`src/rtl/noc_traffic_gen_if.sv`:
```
// Node-to-network lane: packet data with its valid flag, plus the network's
// per-node enable coming back the other way.
interface noc_traffic_gen_if #(
  parameter int DATA_W = 32
);
  logic [DATA_W-1:0] o_data;
  logic              o_data_val;
  logic              i_en;

  modport master (output o_data, output o_data_val, input i_en);
  modport slave  (input o_data, input o_data_val, output i_en);
endinterface

```
`src/rtl/noc_traffic_gen.sv`:
```
// Per-node packet source: paced generation of LFSR packets into a small FIFO
// that drains into one network input lane under the network's enable.
module noc_traffic_gen #(
  parameter int          NODES      = 16,
  parameter int          NODE_ID    = 0,
  parameter int          ID_W       = 4,
  parameter int          SEQ_W      = 8,
  parameter int          PAY_W      = 16,
  parameter int          FIFO_DEPTH = 4,
  parameter logic [15:0] LFSR_SEED  = 16'hACE1
) (
  input  logic              clk,
  input  logic              reset,
  input  logic              i_start,
  input  logic [7:0]        i_inj_period,
  input  logic [15:0]       i_pkt_limit,
  noc_traffic_gen_if.master net,
  output logic [15:0]       o_sent_cnt,
  output logic [15:0]       o_stall_cnt,
  output logic              o_busy,
  output logic              o_done
);
  localparam int DATA_W = 2*ID_W + SEQ_W + PAY_W;
  localparam int PTR_W  = $clog2(FIFO_DEPTH);
  localparam logic [ID_W-1:0] SELF_ID = ID_W'(NODE_ID % NODES);
  localparam logic [ID_W-1:0] ALT_ID  = ID_W'((NODE_ID ^ 1) % NODES);

  localparam logic [1:0] S_IDLE  = 2'd0;
  localparam logic [1:0] S_RUN   = 2'd1;
  localparam logic [1:0] S_DRAIN = 2'd2;
  localparam logic [1:0] S_DONE  = 2'd3;

  logic [1:0]        state;
  logic [7:0]        period_q;
  logic [15:0]       limit_q;
  logic [15:0]       gen_cnt;
  logic [7:0]        timer;
  logic [SEQ_W-1:0]  seq;
  logic [15:0]       lfsr;

  logic [DATA_W-1:0] mem [FIFO_DEPTH];
  logic [PTR_W-1:0]  wr_ptr;
  logic [PTR_W-1:0]  rd_ptr;
  logic [PTR_W:0]    count;

  logic              fifo_full;
  logic              fifo_empty;
  logic              pop;
  logic              push;
  logic              stall;
  logic              period_hit;
  logic              attempt;
  logic              start_ok;
  logic              lfsr_fb;
  logic [ID_W-1:0]   dest_raw;
  logic [ID_W-1:0]   dest;
  logic [DATA_W-1:0] pkt;

  assign fifo_full  = (count == (PTR_W+1)'(FIFO_DEPTH));
  assign fifo_empty = (count == '0);
  assign pop        = !fifo_empty && net.i_en;

  // Periods 0 and 1 both mean an attempt every cycle.
  assign period_hit = (period_q <= 8'd1) || (timer == period_q - 8'd1);
  assign attempt    = (state == S_RUN) && (gen_cnt != limit_q) && period_hit;

  // A simultaneous pop frees a slot, so a full FIFO can still accept a push.
  assign push       = attempt && (!fifo_full || pop);
  assign stall      = attempt && fifo_full && !pop;
  assign start_ok   = i_start && ((state == S_IDLE) || (state == S_DONE));

  assign lfsr_fb    = lfsr[0] ^ lfsr[2] ^ lfsr[3] ^ lfsr[5];
  assign dest_raw   = lfsr[ID_W-1:0];
  assign dest       = (dest_raw == SELF_ID) ? ALT_ID : dest_raw;
  assign pkt        = {dest, SELF_ID, seq, lfsr[PAY_W-1:0]};

  assign net.o_data_val = !fifo_empty;
  assign net.o_data     = fifo_empty ? '0 : mem[rd_ptr];
  assign o_busy         = (state == S_RUN) || (state == S_DRAIN);
  assign o_done         = (state == S_DONE);

  always_ff @(posedge clk or posedge reset) begin
    if (reset) begin
      state       <= S_IDLE;
      period_q    <= '0;
      limit_q     <= '0;
      gen_cnt     <= '0;
      timer       <= '0;
      seq         <= '0;
      lfsr        <= LFSR_SEED;
      o_sent_cnt  <= '0;
      o_stall_cnt <= '0;
    end else begin
      if (pop) o_sent_cnt <= o_sent_cnt + 16'd1;
      case (state)
        S_IDLE, S_DONE: begin
          if (start_ok) begin
            state       <= S_RUN;
            period_q    <= i_inj_period;
            limit_q     <= i_pkt_limit;
            gen_cnt     <= '0;
            timer       <= '0;
            seq         <= '0;
            o_sent_cnt  <= '0;
            o_stall_cnt <= '0;
          end
        end
        S_RUN: begin
          timer <= period_hit ? 8'd0 : timer + 8'd1;
          if (gen_cnt == limit_q) state <= S_DRAIN;
          if (push) begin
            gen_cnt <= gen_cnt + 16'd1;
            seq     <= seq + SEQ_W'(1);
            lfsr    <= {lfsr_fb, lfsr[15:1]};
          end
          if (stall && (o_stall_cnt != 16'hFFFF)) o_stall_cnt <= o_stall_cnt + 16'd1;
        end
        S_DRAIN: begin
          if (fifo_empty) state <= S_DONE;
        end
        default: state <= S_IDLE;
      endcase
    end
  end

  always_ff @(posedge clk or posedge reset) begin
    if (reset) begin
      wr_ptr <= '0;
      rd_ptr <= '0;
      count  <= '0;
      for (int i = 0; i < FIFO_DEPTH; i++) mem[i] <= '0;
    end else begin
      if (push) begin
        mem[wr_ptr] <= pkt;
        wr_ptr      <= wr_ptr + PTR_W'(1);
      end
      if (pop) rd_ptr <= rd_ptr + PTR_W'(1);
      case ({push, pop})
        2'b10:   count <= count + (PTR_W+1)'(1);
        2'b01:   count <= count - (PTR_W+1)'(1);
        default: count <= count;
      endcase
    end
  end
endmodule
```
`src/flat_wrapper.sv`:
```
// flat-port wrapper written by rule: the top's interface ports become plain ports
module noc_traffic_gen_flat 
#(
  parameter int          NODES      = 16,
  parameter int          NODE_ID    = 0,
  parameter int          ID_W       = 4,
  parameter int          SEQ_W      = 8,
  parameter int          PAY_W      = 16,
  parameter int          FIFO_DEPTH = 4,
  parameter logic [15:0] LFSR_SEED  = 16'hACE1
)
  (clk, reset, i_start, i_inj_period, i_pkt_limit, o_sent_cnt, o_stall_cnt, o_busy, o_done, net_o_data, net_o_data_val, net_i_en);
  noc_traffic_gen_if net_i ();
  input  logic clk;
  input  logic reset;
  input  logic i_start;
  input  logic [7:0] i_inj_period;
  input  logic [15:0] i_pkt_limit;
  output logic [15:0] o_sent_cnt;
  output logic [15:0] o_stall_cnt;
  output logic o_busy;
  output logic o_done;
  output wire logic [$bits(net_i.o_data)-1:0] net_o_data;
  output wire logic [$bits(net_i.o_data_val)-1:0] net_o_data_val;
  input wire logic [$bits(net_i.i_en)-1:0] net_i_en;
  assign net_o_data = net_i.o_data;
  assign net_o_data_val = net_i.o_data_val;
  assign net_i.i_en = net_i_en;
  noc_traffic_gen #(.NODES(NODES), .NODE_ID(NODE_ID), .ID_W(ID_W), .SEQ_W(SEQ_W), .PAY_W(PAY_W), .FIFO_DEPTH(FIFO_DEPTH), .LFSR_SEED(LFSR_SEED)) u_core (.clk(clk), .reset(reset), .i_start(i_start), .i_inj_period(i_inj_period), .i_pkt_limit(i_pkt_limit), .net(net_i), .o_sent_cnt(o_sent_cnt), .o_stall_cnt(o_stall_cnt), .o_busy(o_busy), .o_done(o_done));
endmodule
```
`config.mk`:
```
export PLATFORM = asap7
export DESIGN_NAME = noc_traffic_gen_flat
export DESIGN_NICKNAME = d
export VERILOG_FILES = /design/src/rtl/noc_traffic_gen_if.sv /design/src/rtl/noc_traffic_gen.sv /design/src/flat_wrapper.sv
export SDC_FILE = /design/constraint.sdc
export NUM_CORES = 1
export LEC_CHECK = 0
export CORE_MARGIN = 3
export CORE_UTILIZATION = 45
export CORNER = WC
export DETAILED_ROUTE_END_ITERATION = 8
export DONT_BUFFER_PORTS = 1
export PLACE_DENSITY = 0.67
export SYNTH_ARGS = -nofsm -noshare
export SYNTH_HDL_FRONTEND = slang
export SYNTH_SLANG_ARGS = --single-unit
```
`constraint.sdc`:
```
# times in ps, capacitances in fF
create_clock -name clk -period 1590 [get_ports clk]
set_clock_uncertainty 15 [all_clocks]
set_input_delay 238.5 -clock clk [delete_from_list [all_inputs] [get_ports clk]]
set_output_delay 238.5 -clock clk [all_outputs]
set_load 10 [all_outputs]
```
-- After elaboration in Yosys (flattened, before gate mapping)
Index checks and enable logic that the tools add are counted.
W data, S select, Z words.
- register bits: 241
- bits in latches: 0
- bits in writable memories: 0
- ROM bits: 0
- input port bits: 28
- output and inout bits: 67
- logic and storage cells: 104
- memories kept: 0
- add/subtract/negate cells: 10
- $mul: 0
- div/mod/pow operators: 0
- magnitude comparators: 4
- equal/unequal tests: 15
- shift operators: 0
- muxes and demuxes: 26
- bitwise gates (word level): 5
- reductions and logical operators: 28
- operators with widths (kind ; count):
    $bwmux W128 ; 1
    $mux W32 ; 4
    $mux W16 ; 6
    $bmux W32 S2 ; 1
    $demux W32 S2 ; 1
    $pmux W16 S2 ; 2
    $add A16 B1 Y16 const B ; 3
    $pmux W8 S2 ; 2
    $mux W8 ; 3
    $add A8 B1 Y8 const B ; 2
    $eq A16 B16 Y1 ; 1
    $ne A16 B16 Y1 ; 1
    $ne A16 B16 Y1 const B ; 1
    $logic_and A1 B1 Y1 ; 9
    $reduce_and A3 Y1 ; 3
    $eq A8 B8 Y1 ; 1
    $le A8 B1 Y1 const B ; 1
    $sub A8 B1 Y8 const B ; 1
    $eq A2 B2 Y1 const B ; 3
    $ge A3 B3 Y1 const B ; 2
    $mux W2 ; 3
    $ne A2 B1 Y1 const B ; 3
    $not A2 Y3 ; 2
    $pmux W2 S3 ; 1
    other kinds (18) ; 31

-- Logic depth before layout (Yosys ltp)
Gate-level depths: netlist (run 1).
- word-level depth: 9
- gate-level depth with buffers: 11
- gate-level depth less buffers: 7

-- Worst setup path before layout (run 1)
No wires, ideal clock.
- path kind: reg2out
- start point: register u_core.count[0]
- end point: output net_o_data[29]
- arrival: 456.7 ps
- required time: 1336.5 ps
- setup slack: 879.8 ps
- cell stages (with the launch flop): 6
- buffers on the path: 2
- cells stage by stage: DFFASRHQNx1 > AND3x1 > INVx1 > BUFx2 > OA21x2 > BUFx2
- longest elaborated chain between the ends: 2
- ends and longest elaborated chain (element ; line ; source):
    start, declared ; noc_traffic_gen.sv:44 ; logic [PTR_W:0] count;
    start signal, assigned ; noc_traffic_gen.sv:139 ; 2'b10: count <= count + (PTR_W+1)'(1);
    start signal, assigned ; noc_traffic_gen.sv:140 ; 2'b01: count <= count - (PTR_W+1)'(1);
    start signal, assigned ; noc_traffic_gen.sv:141 ; default: count <= count;
    $logic_not A3 Y1 ; noc_traffic_gen.sv:60 ; assign fifo_empty = (count == '0);
    $mux W32 ; noc_traffic_gen.sv:78 ; assign net.o_data = fifo_empty ? '0 : mem[rd_ptr];
    end, declared ; flat_wrapper.sv:23 ; output wire logic [$bits(net_i.o_data)-1:0] net_o_data;
No other way between the ends.

-- Worst setup path after layout (run 1)
- start point: register u_core.rd_ptr[1]
- end point: output net_o_data[29]
- longest elaborated chain between the ends: 5
- ends and longest elaborated chain (element ; line ; source):
    start, declared ; noc_traffic_gen.sv:43 ; logic [PTR_W-1:0] rd_ptr;
    start signal, assigned ; noc_traffic_gen.sv:137 ; if (pop) rd_ptr <= rd_ptr + PTR_W'(1);
    $not A2 Y3 (implied by the code) ; noc_traffic_gen.sv:78 ;
    $bmux W32 S2 ; noc_traffic_gen.sv:78 ;
    $mux W32 (implied by the code) (2 in a row) ; noc_traffic_gen.sv:78 ;
    $mux W32 ; noc_traffic_gen.sv:78 ;
No other way between the ends. The select of a mux whose other input is x is not followed.

==> flow_summary.ini, run 1 <==
[clock_network]
cts_hold_buf = 0
cts_buffer_depth = 3
postCtsSetupRepairBufs = 0
cts_buffers = 28
cts_root_buf = BUFx4
clkTransAtPathRegs_ps = 23
post_cts_resized = 0
cts_tree = built
cts.sinks = 213
clock_latency_ps = 149
cts.htree.levels = 1

[cells_and_area]
drive_above_1_share_pct = 27.4
diodes = 0
fin_cells = 1525
nNetsFinal = 1393
area_growth_pct = 9.87
fin_area_um2 = 186

[worst_setup_path]
path_max_fanout = 52
cp_common_cell = BUFx3
critPathCapture = net_o_data[29]
startpoint = u_core.rd_ptr[1]
worstSetupEndpointType = output port
crit_arrival_ps = 707
path_class = reg2out
crit-reg2reg-launch = u_core.gen_cnt[8]
critical_path_required_ps = 1337
startpoint_type = register
slowest_delay_ps = 142
ff2ff_setup_slack_ps = 801
rr_endpoint = u_core.mem[105]
crit_chain = BUFx3 > BUFx3 > NAND2x1 > OA211x2 > OA21x2
cp_slowest_cell = BUFx3
ff2ff_path_depth = 7

[worst_hold_path]
min_path_cells = 2
min_path_type = in2reg

[floorplanning]
die_h_um = 25.4
coreArea_um2 = 365
die_area_um2 = 644
num_rows = 70
ios = 95
die_w_um = 25.4
start_util_pct = 46.3

[pwr]
p_clk_share_pct = 32.1
power.density_nw_per_um2 = 1900
internal_power_mw = 0.201
pwr-share-seq_pct = 27.3
p_switching_mw = 0.150
swShare_pct = 42.5
p_comb_share_pct = 40.6
power_mw = 0.353
leakage_nw = 2060
peakVddDrop_v = 0.000737

[synth]
synth_seq_cells = 213
ys_seq_area_share_pct = 47.8
synthTopCellsByCount = DFFASRHQNx1, NAND2x1, OA21x2
yosys-top-cells-area = DFFASRHQNx1, NAND2x1, OA21x2, OA211x2, INVx1
synth_cells = 1179
yosys.cell_types.count = 32
synth_area_um2 = 169
avgSynthCellArea_um2 = 0.143
synth_most_common_cell = DFFASRHQNx1
yosysWarnings = 1
synth_top_area_share_pct = 47.8
synthFlopType = DFFASRHQNx1
synth_largest_area_cell = DFFASRHQNx1
ys_async_sr_fraction_pct = 100

[sta]
fin_crit_ps = 960
final.setup.tns_ps = 0
rsz0062_at_grt = false
worstMarginPinSlew_ps = 257
fmax_mhz = 1040
setup_slack_ps = 630
hold_violations = 0
slew_headroom_pct = 19.8
period_share_pct = 60.4
setup-violations-final = 0
final_max_slew_viol_count = 0

[placed_design]
dp_cells = 1475
place_ws_ps = 796
placed_cell_area_um2 = 178
dp_hpwl_um = 2250
io_buffer_count = 0
gp_congestion = 0.541

[routing]
viasPerCell = 7.11
drc = 0
wl_per_cell_um = 2.14
dr.pass1.iters = 4
drt_iter0_drc = 278
wl_um = 3270
vias = 10837
final_antenna_net_count = 0

[global_routing]
grt_use_total_pct = 5.90
first_global_vias = 9656
grt_overflow = 0
grt_pass1_wl_um = 5110
grt_max_degree = 78

[flow_run]
cap_violations = 0

[outcome]
status = completed
==> cells by family (layout without fill, tap and decap cells) <==
group | Yosys count | in the layout | share of synthesized area [%]
xor+xnor | 40 | 40 | 3.79
simple gates | 386 | 386 | 20.7
flops | 213 | 213 | 47.8
buf+inv | 212 | 203 | 6.88
fa+ha+maj | 1 | 1 | 0.0776
compound gates | 325 | 325 | 20.8
other cells | 2 | 217 | 0.0517
==> worst max-delay path: cells and delay by family, from the launching register on <==
kind | cells | cell delay (ps)
buf+inv | 2 | 248
compound gates | 2 | 150
flops | 1 | 82
simple gates | 1 | 28
==> how the worst min path moves through the flow <==
stage                             startpoint            endpoint  slack (ps)
after global placement        u_core.lfsr[4]      u_core.lfsr[4]          87
after floorplan           u_core.gen_cnt[12]  u_core.gen_cnt[12]          82
after detailed placement      u_core.mem[23]      u_core.mem[23]          87
final                        i_inj_period[6]  u_core.period_q[6]          81
after CTS                    i_inj_period[6]  u_core.period_q[6]          72
after global routing         i_inj_period[6]  u_core.period_q[6]          69
==> cells in the final DEF, fill, tap and decap left out, types with 24 or more instances in the layout <==
| cell type | n |
|---|---|
| AND2x2 | 26 |
| AOI21x1 | 24 |
| OR2x2 | 26 |
| NAND2x1 | 207 |
| TIEHIx1 | 213 |
| AO21x1 | 42 |
| OA21x2 | 159 |
| DFFASRHQNx1 | 213 |
| NOR2x1 | 25 |
| BUFx8 | 31 |
| AND3x1 | 37 |
| OA211x2 | 58 |
| INVx1 | 136 |
| OR3x1 | 30 |
| XNOR2x2 | 31 |
==> final cells by class <==
type,instances,area [µm²]
fillers,1878,180
flip-flops and latches,213,80.7
multi-input cells,752,76.6
tie cells,217,9.49
clock buffers,48,7.38
inverters,138,6.09
well taps,140,4.08
repair buffers,15,1.22
clock inverters,2,0.146
==> state kept, by name (all words and copies together) (netlist names) <==
register and count:
u_core.count 3, u_core.gen_cnt 16, u_core.lfsr 16, u_core.limit_q 16
u_core.mem 100, u_core.o_sent_cnt 16, u_core.o_stall_cnt 16, u_core.period_q 8
u_core.rd_ptr 2, u_core.seq 8, u_core.state 2, u_core.timer 8
u_core.wr_ptr 2
==> layer usage <==
metal  GRT usage, %  wire [µm]  vias up
M7                0          0        -
M6                0          0        0
M5             1.09         98        0
M4             2.56        367       88
M3             11.7       1570      516
M2             13.4       1230     6173
M1                -          -     4060
==> stage by stage <==
stage | hold WS (ps) | utilization, %
4_1_cts | 71.6 | 50.8
5_1_grt | 69.1 | 50.8
2_1_floorplan | 82.3 | -
6_report | 80.7 | 50.8
3_3_place_gp | 87.0 | 48.8
3_5_place_dp | 87.2 | 48.8
==> power groups by stage <==
stage / clock network [mW] / registers, mW / logic [mW]
after CTS: 0.115 / 0.0965 / 0.146
final: 0.113 / 0.0964 / 0.143
after detailed placement: 0 / 0.0984 / 0.146
after floorplan: 0 / 0.0989 / 0.135
after global placement: 0 / 0.0983 / 0.145
after global routing: 0.120 / 0.0969 / 0.150
Note: power is estimated with default switching activity, not from simulation.
==> run 2: changes to the inputs <==
==> constraint.sdc (replaced) <==
# times in ps, capacitances in fF
create_clock -name clk -period 795 [get_ports clk]
set_clock_uncertainty 15 [all_clocks]
set_input_delay 119.25 -clock clk [delete_from_list [all_inputs] [get_ports clk]]
set_output_delay 119.25 -clock clk [all_outputs]
set_load 10 [all_outputs]
==> run 2 against run 1 <==
Net effect:
- die area is the same
- via count rose by 1.9%
- sequential power grew 100%
- sequential share of layout area is 0.80 points lower
- power grew 95%
- sequential cell count stayed put
- first-iteration DRC count rose by 0.72%
==> flow_summary.ini, run 2 (synthesized netlist as in run 1, its figures left out) <==
[outcome]
status = completed

[cells_and_area]
area_growth_pct = 11.9
largest_register_ffs = 100
nNetsFinal = 1446
diodes = 0
largest-register = u_core.mem
fin_cells = 1574
fillers = 1891
drive_above_1_share_pct = 29.9
final_cell_mix = DFFASRHQNx1, TIEHIx1, NAND2x1

[clock_network]
clock_latency_ps = 148
cts.sinks = 213
cts_tree = built
cts_root_buf = BUFx4
cts_buffer_depth = 3
clkTransAtPathRegs_ps = 23
cts_buffers = 27
cts.htree.levels = 1

[routing]
wl_um = 3320
final_antenna_net_count = 0
drc = 0
wl_per_cell_um = 2.11
wl_m3_um = 1580
viasPerCell = 7.01
wl_m4_um = 382
vias = 11039
drt_iter0_drc = 280
wl_m2_um = 1240
dr.pass1.iters = 4

[placed_design]
dp_hpwl_um = 2220
dp_cells = 1477
io_buffer_count = 0
gp_congestion = 0.533

[global_routing]
grt_max_degree = 94
grt_pass1_wl_um = 5260
grt_use_total_pct = 6.06
first_global_vias = 9994
grt_overflow = 0

[worst_setup_path]
path_max_fanout = 41
startpoint_type = register
ff2ff_setup_slack_ps = 114
critical_path_required_ps = 661
ff2ff_path_depth = 8
crit_arrival_ps = 607
startpoint = u_core.rd_ptr[1]
worstSetupEndpointType = output port
rr_endpoint = u_core.mem[37]
crit-reg2reg-launch = u_core.period_q[1]
path_class = reg2out

[sta]
final.setup.tns_ps = 0
period_share_pct = 93.3
final_max_slew_viol_count = 0
rsz0062_at_grt = false
worstMarginPinSlew_ps = 260
hold_violations = 0
fin_crit_ps = 741
slew_headroom_pct = 18.8
setup-violations-final = 0
fmax_mhz = 1350

[floorplanning]
ios = 95
die_w_um = 25.4
coreArea_um2 = 365
die_h_um = 25.4
start_util_pct = 46.3
die_area_um2 = 644
num_rows = 70

[pwr]
power.density_nw_per_um2 = 3640
leakage_nw = 2130
peakVddDrop_v = 0.00150

[worst_hold_path]
min_path_type = in2async

[flow_run]
cap_violations = 0
-- run 2: how the worst max path moves through the flow --
stage	endpoint	slack, ps
floorplan	u_core.lfsr[0]	3
global placement	u_core.mem[41]	133
detailed placement	u_core.mem[38]	125
CTS	net_o_data[30]	52
global route	net_o_data[2]	24
finish	net_o_data[30]	54
-- run 2: final cells by class --
class	count	area (µm²)	area share, %
inverter	138	6.12	3.24
tap	140	4.08	2.16
clock inverter	1	0.0729	0.0385
sequential	213	80.7	42.7
clock buffer	44	6.62	3.50
multi-input combinational	752	76.6	40.5
timing repair buffer	69	5.51	2.91
tie	217	9.49	5.02
-- run 2: layer usage --
metal  up-vias  track usage, %  part of all wire [%]
M7           -               0                     0
M6           0               0                     0
M5           0            1.25                   3.3
M4          94            2.70                    12
M3         533            12.1                    48
M2        6250            13.6                    37
M1        4162               -                     -
-- run 2: critical path, stage by stage, from the launching register on --
cell	delay, ps
DFFASRHQNx1	179
BUFx6f	90
NAND2x1	23
OA211x2	55
OA21x2	88
-- run 2: power breakdown --
group	leakage, nW	switching, mW	internal, mW	total (mW)
registers	470	0.0146	0.181	0.196
logic	1540	0.198	0.0845	0.284
clock network	122	0.0865	0.122	0.209
total	2130	0.299	0.387	0.688
-- run 2: timing repair --
item | CTS | global route
endpoints found under the hold margin | 108 | 7
resized for setup | 0 | 0
setup buffers | 0 | 0
setup endpoints to repair | 0 | 0
hold buffers | 50 | 2
-- run 2: metrics by stage --
| stage | power [mW] | instance area (µm²) | setup slack, ps | hold slack (ps) | utilization [%] |
|---|---|---|---|---|---|
| 2_1_floorplan | 0.465 | 178 | 3.43 | 82.3 | - |
| 3_3_place_gp | 0.485 | 179 | 133 | 86.8 | 48.9 |
| 3_5_place_dp | 0.486 | 179 | 125 | 87.5 | 48.9 |
| 4_1_cts | 0.697 | 189 | 52.1 | 1.16 | 51.8 |
| 5_1_grt | 0.716 | 189 | 24.4 | 0.0338 | 51.8 |
| 6_report | 0.688 | 189 | 53.6 | 7.87 | 51.8 |
